<file path="src/rtl/pic_host_bus_master.sv">
// CPU-side master for the 8259A pin interface: turns host commands into timed
// register accesses and runs the two-pulse INTA acknowledge on INT.
module pic_host_bus_master #(
    parameter int unsigned PULSE_W = 4,
    parameter int unsigned SETUP_W = 1,
    parameter int unsigned GAP_W   = 2
) (
    input  logic       CLK,
    input  logic       RST_n,
    input  logic       cmd_valid,
    output logic       cmd_ready,
    input  logic       cmd_write,
    input  logic       cmd_a0,
    input  logic [7:0] cmd_data,
    output logic       rsp_valid,
    output logic [7:0] rsp_data,
    input  logic       inta_en,
    output logic       vec_valid,
    output logic [7:0] vec_data,
    output logic       busy,
    input  logic       INT,
    output logic [7:0] D_out,
    output logic       D_oe,
    input  logic [7:0] D_in,
    output logic       CS_n,
    output logic       A0,
    output logic       RD_n,
    output logic       WR_n,
    output logic       INTA_n
);

    localparam int unsigned CNT_W = 4;
    localparam logic [CNT_W-1:0] PULSE_LD = CNT_W'(PULSE_W - 1);
    localparam logic [CNT_W-1:0] SETUP_LD = CNT_W'(SETUP_W - 1);
    localparam logic [CNT_W-1:0] GAP_LD   = CNT_W'(GAP_W - 1);

    typedef enum logic [2:0] {
        S_IDLE,
        S_SETUP,
        S_STROBE,
        S_HOLD,
        S_INTA1,
        S_INTA_GAP,
        S_INTA2,
        S_RECOVER
    } state_t;

    state_t           state, next_state;
    logic [CNT_W-1:0] cnt, cnt_nxt;
    logic             int_meta, int_s;
    logic             inta_en_q;
    logic             lat_write, lat_a0;
    logic [7:0]       lat_data;

    logic             accept;
    logic             rd_sample, vec_sample, rsp_pulse;
    logic             eff_write, eff_a0;
    logic [7:0]       eff_data;
    logic             access_nxt;
    logic             cmd_ready_nxt;

    // Next-state, cycle counter and next values of the registered pins
    always_comb begin
        next_state = state;
        cnt_nxt    = (cnt == '0) ? cnt : cnt - CNT_W'(1);
        accept     = 1'b0;
        rd_sample  = 1'b0;
        vec_sample = 1'b0;
        rsp_pulse  = 1'b0;

        case (state)
            S_IDLE: begin
                if (int_s && inta_en_q) begin
                    next_state = S_INTA1;
                    cnt_nxt    = PULSE_LD;
                end else if (cmd_valid && cmd_ready) begin
                    accept     = 1'b1;
                    next_state = S_SETUP;
                    cnt_nxt    = SETUP_LD;
                end
            end
            S_SETUP: begin
                if (cnt == '0) begin
                    next_state = S_STROBE;
                    cnt_nxt    = PULSE_LD;
                end
            end
            S_STROBE: begin
                if (cnt == '0) begin
                    rd_sample  = !lat_write;
                    next_state = S_HOLD;
                    cnt_nxt    = SETUP_LD;
                end
            end
            S_HOLD: begin
                if (cnt == '0) begin
                    rsp_pulse  = !lat_write;
                    next_state = S_IDLE;
                end
            end
            S_INTA1: begin
                if (cnt == '0) begin
                    next_state = S_INTA_GAP;
                    cnt_nxt    = GAP_LD;
                end
            end
            S_INTA_GAP: begin
                if (cnt == '0) begin
                    next_state = S_INTA2;
                    cnt_nxt    = PULSE_LD;
                end
            end
            S_INTA2: begin
                if (cnt == '0) begin
                    vec_sample = 1'b1;
                    next_state = S_RECOVER;
                    cnt_nxt    = '0;
                end
            end
            S_RECOVER: begin
                next_state = S_IDLE;
            end
            default: begin
                next_state = S_IDLE;
                cnt_nxt    = '0;
            end
        endcase

        eff_write  = accept ? cmd_write : lat_write;
        eff_a0     = accept ? cmd_a0    : lat_a0;
        eff_data   = accept ? cmd_data  : lat_data;
        access_nxt = (next_state == S_SETUP) || (next_state == S_STROBE) ||
                     (next_state == S_HOLD);
        // int_meta and inta_en become next cycle's int_s and inta_en_q, so the
        // registered ready exactly mirrors the arbitration IDLE will make.
        cmd_ready_nxt = (next_state == S_IDLE) && !(int_meta && inta_en);
    end

    always_ff @(posedge CLK) begin
        if (!RST_n) begin
            state <= S_IDLE;
            cnt   <= '0;
        end else begin
            state <= next_state;
            cnt   <= cnt_nxt;
        end
    end

    // INT synchroniser, command latch and registered pin/handshake outputs
    always_ff @(posedge CLK) begin
        if (!RST_n) begin
            int_meta  <= 1'b0;
            int_s     <= 1'b0;
            inta_en_q <= 1'b0;
            lat_write <= 1'b0;
            lat_a0    <= 1'b0;
            lat_data  <= 8'h00;
            CS_n      <= 1'b1;
            RD_n      <= 1'b1;
            WR_n      <= 1'b1;
            INTA_n    <= 1'b1;
            A0        <= 1'b0;
            D_oe      <= 1'b0;
            D_out     <= 8'h00;
            cmd_ready <= 1'b0;
            rsp_valid <= 1'b0;
            vec_valid <= 1'b0;
            busy      <= 1'b0;
            rsp_data  <= 8'h00;
            vec_data  <= 8'h00;
        end else begin
            int_meta  <= INT;
            int_s     <= int_meta;
            inta_en_q <= inta_en;
            if (accept) begin
                lat_write <= cmd_write;
                lat_a0    <= cmd_a0;
                lat_data  <= cmd_data;
            end
            CS_n      <= !access_nxt;
            A0        <= access_nxt ? eff_a0 : A0;
            D_oe      <= access_nxt && eff_write;
            D_out     <= (access_nxt && eff_write) ? eff_data : D_out;
            WR_n      <= !((next_state == S_STROBE) && eff_write);
            RD_n      <= !((next_state == S_STROBE) && !eff_write);
            INTA_n    <= !((next_state == S_INTA1) || (next_state == S_INTA2));
            cmd_ready <= cmd_ready_nxt;
            rsp_valid <= rsp_pulse;
            vec_valid <= (next_state == S_RECOVER);
            busy      <= (next_state != S_IDLE);
            if (rd_sample) begin
                rsp_data <= D_in;
            end
            if (vec_sample) begin
                vec_data <= D_in;
            end
        end
    end

endmodule

</file>
<file path="config.mk">
export PLATFORM = asap7
export DESIGN_NAME = pic_host_bus_master
export DESIGN_NICKNAME = d
export VERILOG_FILES = /design/src/rtl/pic_host_bus_master.sv
export SDC_FILE = /design/constraint.sdc
export NUM_CORES = 1
export LEC_CHECK = 0
export BUFFER_PORTS_ARGS = -buffer_cell BUFx2_ASAP7_75t_R
export CAP_MARGIN = 20
export CORE_MARGIN = 0.75
export CORE_UTILIZATION = 59
export CORNER = BC
export DETAILED_ROUTE_END_ITERATION = 10
export GPL_TIMING_DRIVEN = 0
export PLACE_DENSITY = 0.86
export SYNTH_ARGS = -nofsm -noshare
export SYNTH_HDL_FRONTEND = slang
export SYNTH_SLANG_ARGS = --single-unit
</file>
<file path="constraint.sdc">
# times in ps, capacitances in fF
create_clock -name CLK -period 410 [get_ports CLK]
set_clock_uncertainty 10 [all_clocks]
set_input_delay 41 -clock CLK [delete_from_list [all_inputs] [get_ports CLK]]
set_output_delay 41 -clock CLK [all_outputs]
set_load 1 [all_outputs]
</file>
Word-level counts from Yosys, hierarchy flattened:

Cells that the tools add are included.

* add/subtract/negate cells: 1
* mux-type cells: 26
* magnitude comparators: 0
* div/mod/pow operators: 0
* equal/unequal tests: 13
* bitwise gates (word level): 0
* shifts and indexed selects: 0
* reductions and logical operators: 24
* $mul: 0

Operators by type and width (count)
* 2-to-1 mux 3 bit: 8
* 2-to-1 mux 4 bit: 6
* case mux 3 bit (8 select lines): 1
* == test 3 bit (second input constant): 7
* case mux 4 bit (4 select lines): 1
* == test 3 x 2 -> 1 bit (second input constant): 4
* 2-to-1 mux 1 bit: 9
* 2-to-1 mux 8 bit: 1
* logical AND 1 bit: 7
* zero test 1 bit: 7
* == test 3 x 1 -> 1 bit (second input constant): 2
* zero test 3 bit: 2
* zero test 4 bit: 1
* OR reduction 2 bit: 2
* subtractor 4 x 1 -> 4 bit (second input constant): 1
* logical OR 1 bit: 3
* nonzero test 3 bit: 1
* AND reduction 2 bit: 1

* output and inout port bits: 34
* input bits: 23
* memory bits (read-only): 0
* register bits after elaboration: 54
* bits in writable memories: 0
* bits in latches: 0
* logic and storage cells: 85
* memories: 0

Longest topological paths before layout:

Gate-level depths: netlist of run 1.

* depth in word-level cells: 8
* depth in mapped cells: 8
* depth with buffers taken out: 5

Worst setup path before layout of run 1:

Ideal clock, no wire load.

* path type: register to register
* start: reg cnt[0]
* end: reg vec_data[7]
* required time: 384.8 ps
* buffers on the path: 2
* arrival time: 180.4 ps
* slack: 204.4 ps
* clock period less this slack: 205.6 ps
* setup time: 15.2 ps
* stages on the path, launching flop included: 8
* cell sequence: DFFHQNx1 -> AND3x4 -> NAND2x1 -> OR4x1 -> BUFx3 -> BUFx3 -> NAND2x1 -> OA211x2

* longest elaborated chain between the ends: 3

Ends and longest elaborated chain
* start, declared: line 49 `logic [CNT_W-1:0] cnt, cnt_nxt;`
* start signal, assigned: line 145 `cnt <= cnt_nxt;`
* zero test 4 bit: line 114 `if (cnt == '0) begin`
* 2-to-1 mux 1 bit: line 114
* 2-to-1 mux 1 bit: line 71 `case (state)`
* end signal, assigned: line 195 `vec_data <= D_in;`
* end, declared: line 19 `output logic [7:0] vec_data,`

No other way between the ends.
A chain may end at the register's enable or synchronous reset.

Worst setup path in the final report of run 1:

* start: reg state[2]
* end: reg D_out[2]

* longest elaborated chain between the ends: 7
* elaborated cells on any way between the ends: 26
* those cells by class: eq/ne (10); mux (12); reduce/logical (4)

Ends and longest elaborated chain
* start, declared: line 48 `state_t state, next_state;`
* start signal, assigned: line 144 `state <= next_state;`
* 2-to-1 mux 3 bit: line 76 `end else if (cmd_valid && cmd_ready) begin`
* 2-to-1 mux 3 bit: line 73 `if (int_s && inta_en_q) begin`
* case mux 3 bit (8 select lines): line 71
* == test 3 x 1 -> 1 bit / == test 3 x 2 -> 1 bit (equally long branches): line 132 `access_nxt = (next_state == S_SETUP) || (next_state == S_STROBE) ||`
* logical OR 1 bit (2 in series): line 132
* logical AND 1 bit: line 183 `D_out <= (access_nxt && eff_write) ? eff_data : D_out;`
* end signal, assigned: line 183
* end, declared: line 22 `output logic [7:0] D_out,`

Several ways; a longest one is shown, not always the timed one.

==> flow_summary.ini, run 1 <==
[layout]
seq_area_um2 = 15.7
area_growth_pct = 19.4
stdcell_count = 393
fill_cells = 303
fin_util = 0.719
layout.nets = 359
n_antenna_cell = 0
drive_gt1_frac = 0.451
final_common_cell = BUFx2
multi_input_comb_area_um2 = 14.3
final_cell_mix = BUFx2, DFFHQNx1, INVx1

[clock_network]
numCtsBuffers = 5
clock-sinks = 54
htree_levels = 2
cts_tree = done
root_buffer = BUFx2
cts_setup_buffers = 0
clock_path_buffers = 2
cts_resized = 0
clk_latency_ps = 43
cts.reportedPaths.clkPinSlew_ps = 37

[worst_hold_path]
hold_class = input port to register
min_path_cells = 2

[sta]
rsz0062_at_grt = no
worst_pin_slew_ps = 49.9
finalCriticalPeriod_ps = 218
whs_ps = 5.06
setup_ws_ps = 192
relSlewSlack = 0.844
period_share = 0.532
hold_viol_final = 0
tns_ps = 0
report.final.slew_viol_count = 0
max_freq_mhz = 4590
finalSetupViolCount = 0

[route]
wirelength_m2_um = 229
wl_per_cell_um = 1.55
wl_m3_um = 297
postRouteAntennaNets = 0
m4_length_um = 57
drt_wl_total_um = 610
via_per_inst = 6.24
drcViolationCount = 0
maxUsedRoutingLayer = M5
via_count = 2454
drt_iter0_drc = 39
first_pass_iters = 4

[critical_path]
timing.rr.end = D_out[2]
critPathMaxFanout = 10
required_ps = 435
cp.arrival_ps = 243
r2r_cells = 6
cp-endpoint = D_out[2]
crit_start = state[2]
crit_path_end_kind = register
startpoint_type = register
worst-setup-path-type = register to register
worst-r2r-setup-slack_ps = 192
r2r_start = state[2]

[floorplan]
pin_count = 57
fp.dieW_um = 9.19
start_util = 0.602
dieArea_um2 = 84.5
core-area_um2 = 58.0
die_y_um = 9.19
row_count = 28

[yosys]
netlist_area_um2 = 34.9
syn-num-nets = 294
netlist_instances = 271
seq_area_frac_synth = 0.451
synth_compound_area_frac = 0.166
yosys_register_bits = 54
synth_xor_xnor_area_share = 0.00459
synth_fa_ha_area_frac = 0
ys.warnings.count = 1
ys_types = 29
synth_simple_gate_area_frac = 0.240
syn_area_per_cell_um2 = 0.129
synth_comb_area_leader = simple AND/OR/NAND/NOR gates

[global_route]
grt_max_degree = 17
grt_pass1_vias = 2368
track_usage = 0.0916
grt_pass1_wl_um = 1020
grt-ovfl-total = 0

[place]
dp_worst_setup_slack_ps = 193
dp.cells = 383
place_hpwl_um = 446
place_congestion = 0.548
io_buffers = 56

[run_status]
outcome = finished clean

[power]
vdd_ir_drop_max_v = 0.00364
cellLeakagePower_uw = 0.0276
p_per_area_nw_per_um2 = 16100

[run]
maxCapViolations = 0
## sequential cells by signal (all words and copies together) (netlist names), 3 cells and up
register / count
state: 3
D_out: 8
rsp_data: 8
lat_data: 8
vec_data: 8
cnt: 4
## how the worst min path moves through the flow
stage / startpoint / end
final: D_in[6] / rsp_data[6]
after CTS: D_in[6] / vec_data[6]
after floorplan: INT / int_meta
after global routing: D_in[6] / rsp_data[6]
after global placement: int_meta / int_s
after detailed placement: int_meta / int_s
## worst max-delay path, cell delays in order, from the launching register on
cell and delay [ps]:
DFFHQNx1 61, OA211x2 27, AND4x2 36, OA21x2 25, BUFx6f 17, AND3x1 19, AO21x2 12
## report_power, final
part	total, uW	switching [uW]	internal, uW	leakage (uW)
clock network	115	63.6	51.6	0.000723
logic	272	134	138	0.0181
registers	284	22.2	262	0.00870
## kinds of logic (layout without fill, tap and decap cells)
family | Yosys count | after routing
buffers and inverters | 77 | 143
AO/OA/AOI/OAI | 51 | 51
XOR/XNOR | 1 | 1
flip-flops | 54 | 54
AND/OR/NAND/NOR | 88 | 88
## routing by layer
| layer | GRT usage | vias to the layer above |
|---|---|---|
| M3 | 0.186 | 136 |
| M6 | 0 | 0 |
| M2 | 0.194 | 1266 |
| M1 | - | 1017 |
| M4 | 0.0286 | 35 |
| M7 | 0 | - |
| M5 | 0.0374 | 0 |
## through the flow
step	power, uW	instance area, um2
2_1_floorplan	516	34.9
3_3_place_gp	560	40.6
4_1_cts	672	41.7
6_report	671	41.7
3_5_place_dp	562	40.6
5_1_grt	692	41.7
## Yosys cell counts
master / number / area, um2
DFFHQNx1: 54 / 15.7
NAND2x2: 1 / 0.146
BUFx2: 10 / 0.729
AND3x1: 14 / 1.22
AO221x1: 1 / 0.146
AO21x2: 8 / 0.816
OR5x1: 9 / 1.05
NOR3x1: 1 / 0.160
AOI211x1: 1 / 0.175
XNOR2x2: 1 / 0.160
AO21x1: 6 / 0.525
OR4x1: 4 / 0.408
OR2x2: 2 / 0.175
OAI21x1: 1 / 0.117
AND4x2: 1 / 0.117
BUFx6f: 8 / 1.17
NOR2x1: 5 / 0.437
AOI21x1: 2 / 0.233
AND2x2: 18 / 1.57
OA21x2: 1 / 0.102
OA211x2: 27 / 3.15
AND3x4: 1 / 0.204
INVx1: 51 / 2.23
BUFx3: 8 / 0.700
NAND2x1: 24 / 2.10
AO22x1: 3 / 0.394
AND4x1: 6 / 0.612
OR3x1: 2 / 0.175
AOI22x1: 1 / 0.146
## area by class of cell
type | instances | area share
Tap cell | 56 | 0.0392
Clock buffer | 7 | 0.0199
Multi-Input combinational cell | 140 | 0.344
Sequential cell | 54 | 0.378
Clock inverter | 1 | 0.00175
Inverter | 51 | 0.0535
Timing Repair Buffer | 58 | 0.101
Buffer | 26 | 0.0623
## timing repair
action,CTS,global route
hold buffers,2,0
hold endpoints to repair,2,0
endpoints found under the setup margin,0,0
Note: power is estimated with default switching activity, not from simulation.
==> inputs of run 2 (changes only) <==
Settings changed: ABC_AREA set to 1, CORE_UTILIZATION 59 to 50, PLACE_DENSITY 0.86 to 0.77.
Clock period 410 ps to 180 ps, I/O delays scaled along.
==> run 2 against run 1 <==
Effect of this change: the run now ends with setup timing unresolved; synthesized cell count increased by 4.1%; sequential cell count did not move; wire length rose by 18%; clock-buffer cell count is the same; die area up 20%; setup slack got worse by 210 ps; worst hold slack lost 3.1 ps; largest cell class is now multi-input combinational cells; largest power group is now combinational logic.
==> flow_summary.ini, run 2 <==
[run_status]
outcome = finished, violations left
violations = setup timing

[route]
via_per_inst = 5.65
m4_length_um = 44
drt_wl_total_um = 722
first_pass_iters = 2
drt_iter0_drc = 4
drcViolationCount = 0
wirelength_m2_um = 277
via_count = 2753
wl_m3_um = 373
postRouteAntennaNets = 0
wl_per_cell_um = 1.48

[clock_network]
cts.reportedPaths.clkPinSlew_ps = 36
htree_levels = 2
root_buffer = BUFx2
clock_path_buffers = 2
numCtsBuffers = 5
cts_tree = done
clk_latency_ps = 43
clock-sinks = 54

[yosys]
netlist_instances = 282
ys_types = 26
netlist_top_cells_area = DFFHQNx1, NOR2x1, INVx1
syn-num-nets = 305
synth_top_area_frac = 0.428
seq_area_frac_synth = 0.428
netlist_area_um2 = 36.8
syn_area_per_cell_um2 = 0.130
synth.most_common_cell = DFFHQNx1
async_reset_ff_frac = 0
synth_ff_type = DFFHQNx1
ys.warnings.count = 1
ys_top_cells_by_count = DFFHQNx1, INVx1, NOR2x1
yosys_register_bits = 54
yosysTopAreaCell = DFFHQNx1

[place]
io_buffers = 56
place_congestion = 0.549
dp_worst_setup_slack_ps = -32.9
place_hpwl_um = 435

[floorplan]
start_util = 0.515
pin_count = 57
row_count = 31
core-area_um2 = 71.4
die_y_um = 10.1
dieArea_um2 = 102
fp.dieW_um = 10.1

[worst_hold_path]
hold_class = input port to register
min_path_cells = 4
hp-start = D_in[7]
min_to = rsp_data[7]

[power]
vdd_ir_drop_max_v = 0.00969
cellLeakagePower_uw = 0.0387
power_uw = 1930
p_per_area_nw_per_um2 = 36600

[layout]
fin_util = 0.737
area_growth_pct = 43.1
layout.nets = 448
final_common_cell = BUFx2
drive_gt1_frac = 0.562
n_antenna_cell = 0
final_cell_mix = BUFx2, DFFHQNx1, INVx1

[critical_path]
required_ps = 206
r2r_cells = 10
worst-r2r-setup-slack_ps = -23
worst-setup-path-type = register to register
startpoint_type = register
crit_path_end_kind = register
cp.arrival_ps = 228
r2r_start = cnt[3]
timing.rr.end = rsp_data[0]
critPathMaxFanout = 6

[global_route]
grt_pass1_vias = 2748
grt-ovfl-total = 0
track_usage = 0.0876
grt_pass1_wl_um = 1150
grt_max_degree = 16

[sta]
worst_pin_slew_ps = 37.5
report.final.slew_viol_count = 0
finalCriticalPeriod_ps = 203
period_share = 1.13
hold_viol_final = 0
tns_ps = -494
setup_ws_ps = -22.5
finalSetupViolCount = 39
whs_ps = 1.92
max_freq_mhz = 4940
relSlewSlack = 0.883
rsz0062_at_grt = yes

[run]
maxCapViolations = 0
==> run 2: stage by stage <==
step / instances / cell area (um2)
4_1_cts: 471 / 50.5
3_5_place_dp: 400 / 43.2
2_1_floorplan: 282 / 37.3
5_1_grt: 487 / 52.6
6_report: 487 / 52.6
3_3_place_gp: 400 / 43.2
==> run 2: worst max-delay path: stages, from the launching register on <==
cell      delay, ps
DFFHQNx1         48
NAND2x2          18
INVx2             8
NAND2x2          15
NOR2x1           13
AND3x1           16
BUFx6f           17
BUFx3            15
NOR2x1            6
AO21x1           12
AND2x2           14
==> run 2: what timing repair did <==
item	CTS	global route
setup buffers	30	11
pin swaps	26	21
hold endpoints to repair	38	7
hold buffers	32	6
endpoints found under the setup margin	35	41
resized for setup	19	15
gates cloned	2	1
==> run 2: power breakdown <==
| part | switching (uW) | internal (uW) |
|---|---|---|
| registers | 44.1 | 562 |
| clock network | 143 | 119 |
| logic | 522 | 539 |
| total | 709 | 1220 |
==> run 2: final cells by class <==
class	instances	area (um2)
plain buffers	12	1.76
multi-input cells	165	18.4
inverters	50	2.41
repair buffers	137	11.6
clock buffers	7	0.875
flip-flops and latches	54	15.8
well taps	62	1.81
fillers	310	18.8
==> run 2: worst max-delay path by stage <==
stage              from  cells after the start          end
2_1_floorplan  state[1]                      9     D_out[0]
3_3_place_gp   state[1]                      9     D_out[3]
3_5_place_dp     cnt[0]                      9     D_out[4]
4_1_cts          cnt[0]                      9           A0
5_1_grt          cnt[3]                     10  rsp_data[7]
6_report         cnt[3]                     10  rsp_data[0]
==> run 2: logic make-up (layout without fill, tap and decap cells) <==
logic type	Yosys count	after routing	synth area share
AOI/OAI and AO/OA	57	57	0.164
buffers and inverters	63	206	0.108
DFF	54	54	0.428
and+or+nand+nor	108	108	0.300
==> run 2: per-layer routing <==
| layer | up-vias | part of all wire | GRT usage |
|---|---|---|---|
| M2 | 1434 | 0.38 | 0.182 |
| M6 | 0 | 0 | 0 |
| M4 | 40 | 0.061 | 0.0280 |
| M7 | - | 0 | 0 |
| M1 | 1153 | - | - |
| M3 | 126 | 0.52 | 0.185 |
| M5 | 0 | 0.036 | 0.0288 |
==> inputs of run 3 (changes only) <==
Settings changed: PLACE_DENSITY 0.77 to 0.84.
==> run 3 against run 2 <==
Effect of this change: the flow still finishes with violations (setup timing); critical path depth fell by 1; combinational power decreased by 9%; sequential cell count stayed put; critical path type unchanged; critical endpoint is now rsp_data[1]; largest power group unchanged.
==> flow_summary.ini, run 3 (synthesis results as in run 2) <==
[run_status]
outcome = finished, violations left
violations = setup timing

[power]
vdd_ir_drop_max_v = 0.00887
p_per_area_nw_per_um2 = 35500
cellLeakagePower_uw = 0.0380

[place]
place_congestion = 0.562
dp.cells = 400
io_buffers = 56
dpl-instance-area_um2 = 43.2
place_hpwl_um = 446

[route]
m4_length_um = 54
via_count = 2839
drt_iter0_drc = 25
drcViolationCount = 0
via_per_inst = 5.83
postRouteAntennaNets = 0
drt_wl_total_um = 739
wirelength_m2_um = 266
wl_per_cell_um = 1.52
wl_m3_um = 378
first_pass_iters = 3

[sta]
report.final.slew_viol_count = 0
period_share = 1.13
finalSetupViolCount = 38
whs_ps = 2.20
rsz0062_at_grt = yes
finalCriticalPeriod_ps = 204
relSlewSlack = 0.881
worst_pin_slew_ps = 38.1
setup_ws_ps = -23.7
max_freq_mhz = 4910
tns_ps = -572
hold_viol_final = 0

[critical_path]
worst-setup-path-type = register to register
cp-endpoint = rsp_data[1]
r2r_start = cnt[1]
timing.rr.end = rsp_data[1]
crit_start = cnt[1]
crit_path_end_kind = register
required_ps = 206
worst-r2r-setup-slack_ps = -24
r2r_cells = 9
critPathMaxFanout = 4
startpoint_type = register
cp.arrival_ps = 230

[layout]
n_antenna_cell = 0
final_common_cell = BUFx2
layout.nets = 447
stdcell_area_um2 = 51.9
drive_gt1_frac = 0.548
final_cell_mix = BUFx2, DFFHQNx1, INVx1
stdcell_count = 487
area_growth_pct = 41.0

[clock_network]
numCtsBuffers = 5
htree_levels = 2
clock-sinks = 54
clock_path_buffers = 2
cts_tree = done
root_buffer = BUFx2
clk_latency_ps = 44
cts.reportedPaths.clkPinSlew_ps = 35

[floorplan]
fp.dieW_um = 10.1
start_util = 0.515
die_y_um = 10.1
pin_count = 57
dieArea_um2 = 102
row_count = 31
core-area_um2 = 71.4

[global_route]
top_usage_layer = M3
grtUsagem2 = 0.182
grt_pass1_vias = 2761
grt_pass1_wl_um = 1150
grt_max_degree = 17
track_usage = 0.0882
grt-ovfl-total = 0
grtUsagem3 = 0.184
use_m4 = 0.0256

[worst_hold_path]
hold_class = input port to register

[run]
maxCapViolations = 0
## run 3: cell type report
type,instances,area (um2)
repair buffers,135,10.9
plain buffers,13,2.03
clock inverters,1,0.0729
flip-flops and latches,54,15.8
multi-input cells,165,18.0
well taps,62,1.81
clock buffers,7,0.875
inverters,50,2.39
fillers,306,19.5
## run 3: report_power, final
| part | switching (uW) | internal [uW] |
|---|---|---|
| sequential | 42.5 | 562 |
| clock | 148 | 123 |
| combinational | 490 | 478 |
| total | 680 | 1160 |
## run 3: critical path, cell delays in order (launching register included)
cell,delay [ps]
DFFHQNx2,57
AND2x4,22
NAND2x2,12
NOR2x1,12
AND3x1,15
BUFx6f,15
BUFx6f,16
NOR2x1,7
AO21x1,12
AND2x2,14
## run 3: how the worst min path moves through the flow
stage,startpoint,endpoint,cells past startpoint
2_1_floorplan,INT,int_meta,1
3_3_place_gp,INT,int_meta,2
3_5_place_dp,INT,int_meta,2
4_1_cts,D_in[2],rsp_data[2],4
5_1_grt,D_in[6],rsp_data[6],4
6_report,D_in[6],rsp_data[6],4
## run 3: through the flow
| stage | utilization | power, uW | setup WS, ps |
|---|---|---|---|
| after floorplan | - | 1230 | -21.7 |
| after global placement | 0.605 | 1310 | -31.8 |
| after detailed placement | 0.605 | 1320 | -34.6 |
| after CTS | 0.693 | 1750 | -22.2 |
| after global routing | 0.726 | 1900 | -28.6 |
| final | 0.726 | 1840 | -23.7 |
## run 3: routing by layer
layer,vias up,part of all wire
M4,48,0.073
M6,0,0
M5,0,0.053
M1,1152,-
M7,-,0
M2,1484,0.36
M3,155,0.51
## run 3: repair_timing
item / in CTS / in global routing
endpoints found under the hold margin: 41 / 5
pin swaps: 21 / 15
hold buffers: 33 / 4
setup buffers: 24 / 15
gates cloned: 2 / 1
setup endpoints to repair: 35 / 41
gates resized for setup: 14 / 11
